## config.mk

```make
export PLATFORM = ihp-sg13g2
export DESIGN_NAME = wavefront_prune_flat
export DESIGN_NICKNAME = d
export VERILOG_FILES = /design/src/rtl/wavefront_prune_if.sv /design/src/rtl/wavefront_prune.sv /design/src/flat_wrapper.sv
export SDC_FILE = /design/constraint.sdc
export NUM_CORES = 1
export LEC_CHECK = 0
export BUFFER_PORTS_ARGS = -buffer_cell sg13g2_buf_2
export CORE_ASPECT_RATIO = 2
export CORE_MARGIN = 25
export CORE_UTILIZATION = 40
export DETAILED_ROUTE_END_ITERATION = 7
export HOLD_SLACK_MARGIN = 0.05
export PLACE_DENSITY_LB_ADDON = 0.12
export SLEW_MARGIN = 20
export SYNTH_ARGS = -nofsm -noshare
export SYNTH_HDL_FRONTEND = slang
export SYNTH_SLANG_ARGS = --single-unit
```

## constraint.sdc

```tcl
create_clock -name clk -period 8.12 [get_ports clk]
set_input_delay 0.406 -clock clk [delete_from_list [all_inputs] [get_ports clk]]
set_output_delay 0.406 -clock clk [all_outputs]
set_load 0.01 [all_outputs]
```

## src/rtl/wavefront_prune_if.sv

```systemverilog
// Handshake and data bundle for wavefront_prune.
// The master side launches prune passes and the slave side returns the pruned lane mask.
interface wavefront_prune_if #(
  parameter int MAX_WAVEFRONT_LEN = 32,
  parameter int LOG_MAX_TILE_SIZE = 6,
  parameter int DATA_WIDTH        = 8,
  parameter int REF_LEN_WIDTH     = 8,
  parameter int QUERY_LEN_WIDTH   = 8
);
  logic                                                start;
  logic [REF_LEN_WIDTH-1:0]                            threshold;
  logic [QUERY_LEN_WIDTH-1:0]                          queryLen;
  logic [DATA_WIDTH-1:0]                               numDiag;
  logic [DATA_WIDTH-1:0]                               Kmin_in;
  logic [MAX_WAVEFRONT_LEN-1:0][LOG_MAX_TILE_SIZE-1:0] OffsetReg;
  logic [MAX_WAVEFRONT_LEN-1:0]                        valid_in;
  logic [MAX_WAVEFRONT_LEN-1:0]                        valid_out;
  logic [DATA_WIDTH-1:0]                               Kmin_out;
  logic [DATA_WIDTH-1:0]                               Kmax_out;
  logic [$clog2(MAX_WAVEFRONT_LEN):0]                  numKept;
  logic                                                allPruned;
  logic                                                busy;
  logic                                                done;

  modport master (
    output start, threshold, queryLen, numDiag, Kmin_in, OffsetReg, valid_in,
    input  valid_out, Kmin_out, Kmax_out, numKept, allPruned, busy, done
  );

  modport slave (
    input  start, threshold, queryLen, numDiag, Kmin_in, OffsetReg, valid_in,
    output valid_out, Kmin_out, Kmax_out, numKept, allPruned, busy, done
  );
endinterface

```

## src/rtl/wavefront_prune.sv

```systemverilog
// Serial wavefront pruner: latches one wavefront, scans one lane per cycle and
// reports the kept-lane mask, the kept diagonal range and the kept count.
//
// state | meaning
// IDLE  | waiting for start
// LOAD  | capture all data inputs, clear result registers
// SCAN  | evaluate lane idx, lanes 0..MAX_WAVEFRONT_LEN-1 in order
// DONE  | results final, done pulse
module wavefront_prune #(
  parameter int MAX_WAVEFRONT_LEN = 32,
  parameter int LOG_MAX_TILE_SIZE = 6,
  parameter int DATA_WIDTH        = 8,
  parameter int REF_LEN_WIDTH     = 8,
  parameter int QUERY_LEN_WIDTH   = 8
) (
  input logic               clk,
  input logic               rst,
  wavefront_prune_if.slave  bus
);
  localparam int IW = $clog2(MAX_WAVEFRONT_LEN);
  localparam int LW = ((IW > DATA_WIDTH) ? IW : DATA_WIDTH) + 1;
  localparam int RQ = (REF_LEN_WIDTH > QUERY_LEN_WIDTH) ? REF_LEN_WIDTH : QUERY_LEN_WIDTH;
  localparam int CW = ((RQ > LOG_MAX_TILE_SIZE) ? RQ : LOG_MAX_TILE_SIZE) + 1;

  typedef enum logic [1:0] {IDLE, LOAD, SCAN, DONE} state_t;
  state_t state, state_nxt;

  logic [MAX_WAVEFRONT_LEN-1:0][LOG_MAX_TILE_SIZE-1:0] off_q;
  logic [MAX_WAVEFRONT_LEN-1:0] valid_q;
  logic [REF_LEN_WIDTH-1:0]     thr_q;
  logic [QUERY_LEN_WIDTH-1:0]   qlen_q;
  logic [DATA_WIDTH-1:0]        nd_q;
  logic [DATA_WIDTH-1:0]        kmin_q;
  logic [IW-1:0]                idx;

  logic          last_lane;
  logic [LW-1:0] lane_lim;
  logic          lane_ok;
  logic [CW-1:0] reach;
  logic          keep;

  assign last_lane = (idx == IW'(MAX_WAVEFRONT_LEN - 1));
  // Extra bit so numDiag = all-ones still admits every lane.
  assign lane_lim  = LW'(nd_q) + LW'(1);
  assign lane_ok   = (LW'(idx) <= lane_lim);
  assign reach     = CW'(off_q[idx]) + CW'(thr_q);
  assign keep      = lane_ok && valid_q[idx] && (reach >= CW'(qlen_q));

  assign bus.busy = (state != IDLE);
  assign bus.done = (state == DONE);

  always_ff @(posedge clk or posedge rst) begin
    if (rst) state <= IDLE;
    else     state <= state_nxt;
  end

  always_comb begin
    state_nxt = state;
    case (state)
      IDLE:    if (bus.start) state_nxt = LOAD;
      LOAD:    state_nxt = SCAN;
      SCAN:    if (last_lane) state_nxt = DONE;
      DONE:    state_nxt = IDLE;
      default: state_nxt = IDLE;
    endcase
  end

  always_ff @(posedge clk or posedge rst) begin
    if (rst) begin
      off_q         <= '0;
      valid_q       <= '0;
      thr_q         <= '0;
      qlen_q        <= '0;
      nd_q          <= '0;
      kmin_q        <= '0;
      idx           <= '0;
      bus.valid_out <= '0;
      bus.Kmin_out  <= '0;
      bus.Kmax_out  <= '0;
      bus.numKept   <= '0;
      bus.allPruned <= 1'b0;
    end else begin
      case (state)
        LOAD: begin
          off_q         <= bus.OffsetReg;
          valid_q       <= bus.valid_in;
          thr_q         <= bus.threshold;
          qlen_q        <= bus.queryLen;
          nd_q          <= bus.numDiag;
          kmin_q        <= bus.Kmin_in;
          idx           <= '0;
          // Results default to the all-pruned answer until a lane is kept.
          bus.valid_out <= '0;
          bus.Kmin_out  <= bus.Kmin_in;
          bus.Kmax_out  <= bus.Kmin_in;
          bus.numKept   <= '0;
          bus.allPruned <= 1'b0;
        end
        SCAN: begin
          idx <= idx + IW'(1);
          if (keep) begin
            bus.valid_out[idx] <= 1'b1;
            bus.numKept        <= bus.numKept + 1'b1;
            bus.Kmax_out       <= kmin_q + DATA_WIDTH'(idx);
            if (bus.numKept == '0) bus.Kmin_out <= kmin_q + DATA_WIDTH'(idx);
          end
          if (last_lane) bus.allPruned <= (bus.numKept == '0) && !keep;
        end
        default: ;
      endcase
    end
  end
endmodule

```

## src/flat_wrapper.sv

```systemverilog
// flat-port wrapper written by rule: the top's interface ports become plain ports
module wavefront_prune_flat 
#(
  parameter int MAX_WAVEFRONT_LEN = 32,
  parameter int LOG_MAX_TILE_SIZE = 6,
  parameter int DATA_WIDTH        = 8,
  parameter int REF_LEN_WIDTH     = 8,
  parameter int QUERY_LEN_WIDTH   = 8
)
  (clk, rst, bus_start, bus_threshold, bus_queryLen, bus_numDiag, bus_Kmin_in, bus_OffsetReg, bus_valid_in, bus_valid_out, bus_Kmin_out, bus_Kmax_out, bus_numKept, bus_allPruned, bus_busy, bus_done);
  wavefront_prune_if #(.MAX_WAVEFRONT_LEN(MAX_WAVEFRONT_LEN), .LOG_MAX_TILE_SIZE(LOG_MAX_TILE_SIZE), .DATA_WIDTH(DATA_WIDTH), .REF_LEN_WIDTH(REF_LEN_WIDTH), .QUERY_LEN_WIDTH(QUERY_LEN_WIDTH)) bus_i ();
  input logic clk;
  input logic rst;
  input wire logic [$bits(bus_i.start)-1:0] bus_start;
  input wire logic [$bits(bus_i.threshold)-1:0] bus_threshold;
  input wire logic [$bits(bus_i.queryLen)-1:0] bus_queryLen;
  input wire logic [$bits(bus_i.numDiag)-1:0] bus_numDiag;
  input wire logic [$bits(bus_i.Kmin_in)-1:0] bus_Kmin_in;
  input wire logic [$bits(bus_i.OffsetReg)-1:0] bus_OffsetReg;
  input wire logic [$bits(bus_i.valid_in)-1:0] bus_valid_in;
  output wire logic [$bits(bus_i.valid_out)-1:0] bus_valid_out;
  output wire logic [$bits(bus_i.Kmin_out)-1:0] bus_Kmin_out;
  output wire logic [$bits(bus_i.Kmax_out)-1:0] bus_Kmax_out;
  output wire logic [$bits(bus_i.numKept)-1:0] bus_numKept;
  output wire logic [$bits(bus_i.allPruned)-1:0] bus_allPruned;
  output wire logic [$bits(bus_i.busy)-1:0] bus_busy;
  output wire logic [$bits(bus_i.done)-1:0] bus_done;
  assign bus_i.start = bus_start;
  assign bus_i.threshold = bus_threshold;
  assign bus_i.queryLen = bus_queryLen;
  assign bus_i.numDiag = bus_numDiag;
  assign bus_i.Kmin_in = bus_Kmin_in;
  assign bus_i.OffsetReg = bus_OffsetReg;
  assign bus_i.valid_in = bus_valid_in;
  assign bus_valid_out = bus_i.valid_out;
  assign bus_Kmin_out = bus_i.Kmin_out;
  assign bus_Kmax_out = bus_i.Kmax_out;
  assign bus_numKept = bus_i.numKept;
  assign bus_allPruned = bus_i.allPruned;
  assign bus_busy = bus_i.busy;
  assign bus_done = bus_i.done;
  wavefront_prune #(.MAX_WAVEFRONT_LEN(MAX_WAVEFRONT_LEN), .LOG_MAX_TILE_SIZE(LOG_MAX_TILE_SIZE), .DATA_WIDTH(DATA_WIDTH), .REF_LEN_WIDTH(REF_LEN_WIDTH), .QUERY_LEN_WIDTH(QUERY_LEN_WIDTH)) u_core (.clk(clk), .rst(rst), .bus(bus_i));
endmodule
```

==> results.ini, run 1 <==
[critical_path]
crit_chain = buf_1 > buf_1 > buf_1 > mux2_1 > nand3_1 > nand4_1 > nor4_2 > and2_1 > and4_1 > nor4_2 > or2_1 > mux2_1 > a21oi_2 > a221oi_1 > nand4_1 > o21ai_1
path_max_fanout = 8
worst_ep_required_time_ns = 8.24
cpMostUsedCell = buf_1
slowest_stage = nand4_1
crit_type = register to register
end_kind = register
worst_path_largest_cell_delay_ns = 0.64
cp-start-kind = register
arrival_ns = 4.39

[logic_synthesis]
yosysUniqueCellTypes = 38
seq_area_frac_synth = 0.553
syn-instance-count = 1243
ys.flop_type = dfrbpq_1
ys_seq_elements = 318
syn_area_sq_um = 28200
syn_avg_cell_area_sq_um = 22.7
synthesis.nets = 1502
yosys_warnings = 1

[placement]
placedCellCount = 1617
gp_congestion = 0.546
port_buffers = 315
dpl.hpwl_um = 59200
dpl_worst_slack_ns = 3.92

[power_and_ir_drop]
vdd_drop_max_v = 0.00346
p_seq_frac = 0.505
p_per_area_nw_per_um2 = 205
p_switching_mw = 1.73
clkPwrFrac = 0.198
p_leak_nw = 2500
switching_share = 0.254
pwr-share-comb = 0.297
p_int_mw = 5.08

[clocking]
cts-root-buf = buf_16
cts_tree = built
clock_path_buffers = 3
cts_setup_buffers = 0
htree_levels = 3
postCtsHoldBufs = 0
cts_resized = 0
clk_latency_ns = 0.27
numClockSinks = 318
cts-buffers-inserted = 49
path_clk_slew_ns = 0.02

[sta]
worst_pin_slew_ns = 0.654
setup-violations-final = 0
drv_slew = 0
clock-skew-final_ns = 0.00657
setup_ws_ns = 3.85
slew_headroom = 0.739
clock.fmax_mhz = 234
fin_tns_setup_ns = 0
hold_viol = 0
drv_fanout = 0
grt_setup_unrepaired = no
min_period_ns = 4.27
min_period_over_period = 0.526

[finish]
top_register = u_core.off_q
fin_util = 0.478
layout.nets = 1927
drive_gt1_frac = 0.228
nFillCells = 3903
largest_reg_flops = 192
final_cell_mix = mux2_1, dfrbpq_1, buf_2
antennaDiodeCount = 0
final_common_cell = mux2_1
stdcell_count = 1667
largestRegisters = u_core.off_q x192, u_core.bus.valid_out x32, u_core.valid_q x32
area_growth_pct = 17.7

[outcome]
status = finished clean

[global_routing]
grt_use_total = 0.0907
grt_antenna_before_repair = 0
grt_pass1_wl_um = 100000
grt_max_degree = 9
grt_pass1_vias = 11800
grt-ovfl-total = 0

[floorplanning]
start_util = 0.406
dieArea_sq_um = 101000
core_area_sq_um = 69300
die_w_um = 238
io_pins = 316
rows = 98
nWellTaps = 0
fp.dieH_um = 425

[drt]
routedWlPerCell_um = 42.8
drt_iter0_markers = 596
antenna_left = 0
first_pass_iters = 4
vias = 11000
wl_metal4_um = 2490
wl_metal3_um = 30100
drc = 0
routedLengthmetal2_um = 38800
routed_wl_um = 71400
via_per_inst = 6.58

[run]
max_cap_violations = 0

[hold_path]
min_path_type = register to register

power groups by stage:
| stage | clock [mW] | combinational [mW] | sequential [mW] |
|---|---|---|---|
| after floorplan | 0 | 1.67 | 3.35 |
| after global placement | 0 | 2.01 | 3.47 |
| after detailed placement | 0 | 2.03 | 3.46 |
| after CTS | 1.36 | 2.04 | 3.45 |
| after global routing | 1.42 | 2.20 | 3.50 |
| final | 1.35 | 2.02 | 3.44 |
worst paths after layout:
| check | start | end | slack, ns | cells past startpoint |
|---|---|---|---|---|
| max reg2reg | u_core.idx[0] | u_core.bus.valid_out[8] | 3.85 | 16 |
| max | u_core.idx[0] | u_core.bus.valid_out[8] | 3.85 | 16 |
| min reg2reg | u_core.bus.valid_out[2] | u_core.bus.valid_out[2] | 0.28 | 2 |
| min in group asynchronous | rst | u_core.valid_q[14] | 0.52 | 2 |
| min | u_core.bus.valid_out[2] | u_core.bus.valid_out[2] | 0.28 | 2 |
| max in group asynchronous | rst | u_core.off_q[27] | 5.96 | 10 |
layout make-up:
type	count	area [sq um]	area share
sequential	318	15600	0.470
multi-input combinational	806	11300	0.339
timing repair buffer	475	4020	0.121
clock buffer	49	2220	0.0670
inverter	18	98.0	0.00295
clock inverter	1	7.26	0.000219
logic make-up (layout without fill, tap and decap cells):
group | Yosys count | count (layout) | synth area share
AO/OA/AOI/OAI | 115 | 115 | 0.0401
XOR/XNOR | 18 | 18 | 0.00927
buffers and inverters | 119 | 543 | 0.0480
flip-flops | 318 | 318 | 0.553
multiplexers | 365 | 365 | 0.248
AND/OR/NAND/NOR | 308 | 308 | 0.102
synthesized netlist by cell type, types with 10 or more instances:
library cell | instances | share of area
mux2_1 | 347 | 0.22
dfrbpq_1 | 318 | 0.55
nand3_1 | 94 | 0.030
nand2_1 | 85 | 0.022
o21ai_1 | 74 | 0.024
buf_1 | 56 | 0.014
nand4_1 | 28 | 0.011
a21oi_1 | 18 | 0.0058
buf_4 | 18 | 0.0093
inv_1 | 18 | 0.0035
mux4_1 | 18 | 0.024
buf_8 | 16 | 0.013
nor2b_1 | 16 | 0.0052
xnor2_1 | 14 | 0.0072
and2_1 | 13 | 0.0042
nor2_1 | 12 | 0.0031
nor3_1 | 10 | 0.0032
critical path, delay by kind of cell, from the launching register on:
family	cells	cell delay, ns
flops	1	0.24
buf+inv	3	0.75
compound gates	3	0.79
mux	2	0.39
simple gates	8	1.94
metrics by stage:
step                      hold slack (ns)  area (sq um)  power, mW
after floorplan                     0.287         28200       5.02
after global placement              0.274         30900       5.48
after detailed placement            0.276         30900       5.49
after CTS                           0.257         33200       6.85
after global routing                0.250         33200       7.12
final                               0.280         33200       6.81
routing by layer:
metal | up-vias | GRT usage | part of all wire
Metal1 | 5618 | - | -
Metal2 | 5123 | 0.234 | 0.54
Metal3 | 229 | 0.136 | 0.42
Metal4 | 0 | 0.00409 | 0.035
Metal5 | - | 0 | 0
Note: power is estimated with default switching activity, not from simulation.
==> inputs of run 2 (changes only) <==
clock period = 3.8 ns   (was 8.12 ns; I/O delays follow)
==> results.ini, run 2 (same netlist as run 1, synthesis figures left out) <==
[sta]
min_period_over_period = 0.916  ; +0.390
worst_pin_slew_ns = 0.498  ; -0.156 ns
slew_headroom = 0.801  ; +0.0623
drv_slew = 0  ; unchanged
fin_tns_setup_ns = 0  ; unchanged
drv_fanout = 0  ; unchanged
setup-violations-final = 0  ; unchanged
grt_setup_unrepaired = no
clock.fmax_mhz = 287  ; +23%
min_period_ns = 3.48  ; -0.791 ns
clock-skew-final_ns = 0.0107  ; +0.00416 ns
hold_viol = 0  ; unchanged

[power_and_ir_drop]
p_leak_nw = 2420  ; -3.0%
p_per_area_nw_per_um2 = 421  ; +110%
vdd_drop_max_v = 0.00394  ; +14%

[clocking]
numClockSinks = 318  ; unchanged
cts_setup_buffers = 0  ; unchanged
cts_tree = built
path_clk_slew_ns = 0.02  ; about the same
clk_latency_ns = 0.28  ; about the same
htree_levels = 3  ; unchanged
clock_path_buffers = 3  ; unchanged
cts-buffers-inserted = 49  ; unchanged
cts-root-buf = buf_16
cts_resized = 0  ; unchanged

[critical_path]
crit_type = register to register
end_kind = register
cp-start-kind = register
worst_path_largest_cell_delay_ns = 0.44  ; -0.20 ns
crit_chain = buf_8 > buf_4 > buf_1 > mux2_1 > nand3_1 > nand4_1 > or4_1 > a22oi_1 > and4_2 > nor4_2 > or2_1 > mux2_1 > a21oi_2 > a221oi_1 > buf_1 > nand4_1 > o21ai_1
worst_ep_required_time_ns = 3.92  ; -4.32 ns
path_max_fanout = 8  ; unchanged
path_buf_inv = 4  ; +1
slowest_stage = nand4_1
arrival_ns = 3.60  ; -0.79 ns
cp_top_family = simple AND/OR/NAND/NOR gates

[placement]
post_dp_cell_area_sq_um = 31100  ; +0.48%
port_buffers = 315  ; unchanged
gp_congestion = 0.554  ; +1.5%
placedCellCount = 1629  ; +0.74%
dpl.hpwl_um = 58700  ; -0.91%

[floorplanning]
die_w_um = 238  ; unchanged
nWellTaps = 0  ; unchanged
fp.dieH_um = 425  ; unchanged
io_pins = 316  ; unchanged
core_area_sq_um = 69300  ; unchanged
dieArea_sq_um = 101000  ; unchanged
start_util = 0.406  ; unchanged
rows = 98  ; unchanged

[finish]
multi_input_area_sq_um = 11300  ; unchanged
antennaDiodeCount = 0  ; unchanged
area_growth_pct = 23.7
stdcell_count = 1773  ; +6.4%
top_register = u_core.off_q
area.sequential_sq_um = 15600  ; unchanged
nFillCells = 3806  ; -2.5%
largestRegisters = u_core.off_q x192, u_core.bus.valid_out x32, u_core.valid_q x32
layout.nets = 2033  ; +5.5%
largest_reg_flops = 192  ; unchanged
final_cell_mix = mux2_1, buf_2, dfrbpq_1
final_area_sq_um = 34900  ; +5.1%
drive_gt1_frac = 0.221  ; -0.00686
final_common_cell = mux2_1

[global_routing]
grt_pass1_wl_um = 101000  ; +0.63%
grt_use_total = 0.0907  ; about the same
grt_pass1_vias = 12100  ; +2.7%
grt-ovfl-total = 0  ; unchanged
grt_max_degree = 9  ; unchanged
grt_antenna_before_repair = 0  ; unchanged

[run]
max_cap_violations = 0  ; unchanged

[hold_path]
min_path_type = primary input to register

[drt]
routedWlPerCell_um = 40.2  ; -6.2%
routed_wl_um = 71200  ; -0.23%
via_per_inst = 6.46  ; -1.8%
drc = 0  ; unchanged
vias = 11500  ; +4.5%
drt_iter0_markers = 631  ; +5.9%
first_pass_iters = 5  ; +1
antenna_left = 0  ; unchanged

[outcome]
status = finished clean

-- run 2: cell types whose count changed in the layout (fill, tap and decap cells not counted), sizes merged --
cell and delta:
dlygate4sd3 +94, buf +12
-- run 2: area by class of cell --
type	count	share of cell area
clock buffer	49	0.0638
inverter	18	0.00286
multi-input combinational	806	0.323
timing repair buffer	581	0.164
sequential	318	0.447
clock inverter	1	0.000208
-- run 2: final timing paths --
path | startpoint | endpoint | slack [ns] | cells past startpoint
max | u_core.idx[0] | u_core.bus.valid_out[23] | 0.32 | 17
min | bus_threshold[0] | u_core.thr_q[0] | 0.09 | 3
max reg2reg | u_core.idx[0] | u_core.bus.valid_out[23] | 0.32 | 17
min reg2reg | u_core.bus.valid_out[6] | u_core.bus.valid_out[6] | 0.28 | 2
max in group asynchronous | rst | u_core.off_q[48] | 2.47 | 7
min in group asynchronous | rst | u_core.qlen_q[4] | 0.36 | 3
-- run 2: per-stage QoR --
| step | power, mW | hold WS [ns] | util | worst slack [ns] |
|---|---|---|---|---|
| floorplan | 10.7 | 0.286 | - | 0.696 |
| global placement | 11.8 | 0.274 | 0.448 | 0.366 |
| detailed placement | 11.8 | 0.277 | 0.448 | 0.272 |
| CTS | 14.8 | 0.0502 | 0.491 | 0.271 |
| global route | 15.4 | 0.0502 | 0.503 | 0.0126 |
| finish | 14.7 | 0.0934 | 0.503 | 0.321 |
-- run 2: layer usage --
metal / global-route usage / share of wire / wire (um)
Metal5: 0 / 0.00022 / 16
Metal3: 0.135 / 0.42 / 30000
Metal2: 0.236 / 0.55 / 39100
Metal4: 0.00249 / 0.029 / 2060
-- run 2: worst register-to-register path, stage delays in order, from the launching register on --
cell and delay (ns):
dfrbpq_1 0.22, buf_8 0.11, buf_4 0.13, buf_1 0.26, mux2_1 0.22, nand3_1 0.05
nand4_1 0.18, or4_1 0.25, a22oi_1 0.24, and4_2 0.26, nor4_2 0.06, or2_1 0.17
mux2_1 0.16, a21oi_2 0.04, a221oi_1 0.16, buf_1 0.20, nand4_1 0.44, o21ai_1 0.18
-- run 2: timing repair --
action,CTS,global route
hold endpoints to repair,45,49
hold buffers,45,49
setup endpoints to repair,0,0
-- run 2: power by group --
| group | internal (mW) | switching (mW) |
|---|---|---|
| clock | 1.88 | 1.01 |
| combinational | 2.45 | 2.08 |
| sequential | 6.64 | 0.636 |
| total | 11.0 | 3.73 |
==> inputs of run 3 (changes only) <==
CORE_UTILIZATION = 51   (was 40)
clock period = 3.2 ns   (was 3.8 ns; I/O delays follow)
==> results.ini, run 3 (same netlist as run 1, synthesis figures left out) <==
[critical_path]
cp_top_family = simple AND/OR/NAND/NOR gates
rrSetupSlack_ns = 0.16  ; -0.16 ns
r2r_start = u_core.idx[0]
endpoint = u_core.bus.valid_out[19]
end_kind = register
arrival_ns = 3.17  ; -0.43 ns
worst_path_largest_cell_delay_ns = 0.28  ; -0.16 ns
path_buf_inv = 6  ; +2
cpMostUsedCell = buf_2
cp-start-kind = register
slowest_stage = or4_2
critPathLaunch = u_core.idx[0]
crit_type = register to register
worst_ep_required_time_ns = 3.33  ; -0.59 ns
reg2regPathDepth = 19  ; +2
r2r_end = u_core.bus.valid_out[19]
cp_num_cells = 19  ; +2
crit_chain = buf_8 > buf_8 > mux2_2 > nand3_1 > nand4_1 > or4_2 > a22oi_1 > buf_2 > and4_2 > nor4_2 > or2_1 > mux2_1 > a21oi_2 > a221oi_1 > buf_2 > buf_2 > nand4_1 > buf_4 > o21ai_1
path_max_fanout = 8  ; unchanged

[clocking]
cts_tree = built
clk_latency_ns = 0.27  ; about the same
htree_levels = 3  ; unchanged
clock_path_buffers = 3  ; unchanged
cts-buffers-inserted = 49  ; unchanged
cts-root-buf = buf_16
path_clk_slew_ns = 0.03  ; about the same
numClockSinks = 318  ; unchanged

[sta]
drv_fanout = 0  ; unchanged
worst_pin_slew_ns = 0.636  ; +0.138 ns
fin_tns_setup_ns = 0  ; unchanged
clock-skew-final_ns = 0.00874  ; -0.00200 ns
slew_headroom = 0.746  ; -0.0551
min_period_over_period = 0.949  ; +0.0335
min_period_ns = 3.04  ; -0.442 ns
clock.fmax_mhz = 329  ; +15%
hold_viol = 0  ; unchanged
drv_slew = 0  ; unchanged
setup-violations-final = 0  ; unchanged

[drt]
drt_iter0_markers = 758  ; +20%
routed_wl_um = 69900  ; -1.9%
routedWlPerCell_um = 37.5  ; -6.7%
via_per_inst = 6.41  ; -0.82%
vias = 11900  ; +4.2%
antenna_left = 0  ; unchanged
first_pass_iters = 5  ; unchanged
drc = 0  ; unchanged

[placement]
post_dp_cell_area_sq_um = 31200  ; +0.47%
port_buffers = 315  ; unchanged
dpl.hpwl_um = 55400  ; -5.5%
gp_congestion = 0.564  ; +1.9%

[floorplanning]
rows = 87  ; -11%
io_pins = 316  ; unchanged
start_util = 0.517  ; +0.111
fp.dieH_um = 382  ; -10%
nWellTaps = 0  ; unchanged
die_w_um = 216  ; -9.0%
dieArea_sq_um = 82700  ; -18%
core_area_sq_um = 54500  ; -21%

[finish]
area_growth_pct = 28.4
antennaDiodeCount = 0  ; unchanged
drive_gt1_frac = 0.232  ; +0.0108
final_cell_mix = mux2_1, buf_2, dfrbpq_1
final_area_sq_um = 36200  ; +3.8%
top_register = u_core.off_q
nFillCells = 2409  ; -37%
final_common_cell = mux2_1
largestRegisters = u_core.off_q x192, u_core.bus.valid_out x32, u_core.valid_q x32
layout.nets = 2123  ; +4.4%
largest_reg_flops = 192  ; unchanged

[global_routing]
grt_use_total = 0.108  ; +0.0176
grt_antenna_before_repair = 0  ; unchanged
grt_pass1_vias = 12500  ; +2.9%
grt-ovfl-total = 0  ; unchanged
grt_pass1_wl_um = 99900  ; -0.89%
grt_max_degree = 9  ; unchanged

[outcome]
status = finished clean

[power_and_ir_drop]
p_per_area_nw_per_um2 = 489  ; +16%
p_leak_nw = 1470  ; -39%
vdd_drop_max_v = 0.0132  ; +230%

[hold_path]
min_path_type = primary input to register

[run]
max_cap_violations = 0  ; unchanged

-- run 3: changes by cell type in the layout (fill, tap and decap cells not counted), sizes merged --
cell | previous run | this run
buf | 536 | 571
dlygate4sd3 | 94 | 149
-- run 3: cell type report --
type	instances	area, sq um	share of cell area
clock inverter	1	7.26	0.000201
timing repair buffer	671	7000	0.193
clock buffer	49	2220	0.0614
multi-input combinational	806	11300	0.311
sequential	318	15600	0.431
inverter	18	99.8	0.00276
-- run 3: power by group --
part | switching (mW) | internal, mW
sequential | 0.816 | 7.89
combinational | 2.45 | 3.15
clock | 1.16 | 2.23
-- run 3: worst min-delay path by stage --
stage,from,endpoint,cells past startpoint
6_report,bus_OffsetReg[5],u_core.off_q[5],2
3_5_place_dp,u_core.bus.valid_out[24],u_core.bus.valid_out[24],2
3_3_place_gp,u_core.bus.valid_out[5],u_core.bus.valid_out[5],2
2_1_floorplan,bus_queryLen[1],u_core.qlen_q[1],2
5_1_grt,bus_valid_in[11],u_core.valid_q[11],2
4_1_cts,bus_valid_in[15],u_core.valid_q[15],2
-- run 3: repair_timing --
item / 4_1_cts / 5_1_grt
setup endpoints to repair: 33 / 53
hold endpoints to repair: 128 / 21
pin swaps: 3 / 17
hold buffers: 128 / 21
setup buffers: 6 / 16
gates resized for setup: 1 / 26
-- run 3: layer usage --
| metal | up-vias | wire length [um] | global-route usage | part of all wire |
|---|---|---|---|---|
| Metal4 | 4 | 2590 | 0.00569 | 0.037 |
| Metal1 | 6011 | - | - | - |
| Metal5 | - | 2 | 0 | 0.000029 |
| Metal2 | 5615 | 38500 | 0.285 | 0.55 |
| Metal3 | 315 | 28800 | 0.157 | 0.41 |
-- run 3: through the flow --
step | util | total power, mW | setup WS [ns] | std cells | hold slack (ns)
2_1_floorplan | - | 12.7 | 0.126 | 1243 | 0.256
3_3_place_gp | 0.574 | 13.9 | -0.0555 | 1642 | 0.272
3_5_place_dp | 0.574 | 14.0 | -0.100 | 1642 | 0.277
4_1_cts | 0.654 | 17.5 | 0.00465 | 1826 | 0.0500
5_1_grt | 0.664 | 18.4 | -0.00638 | 1863 | 0.0475
6_report | 0.664 | 17.7 | 0.163 | 1863 | 0.0848
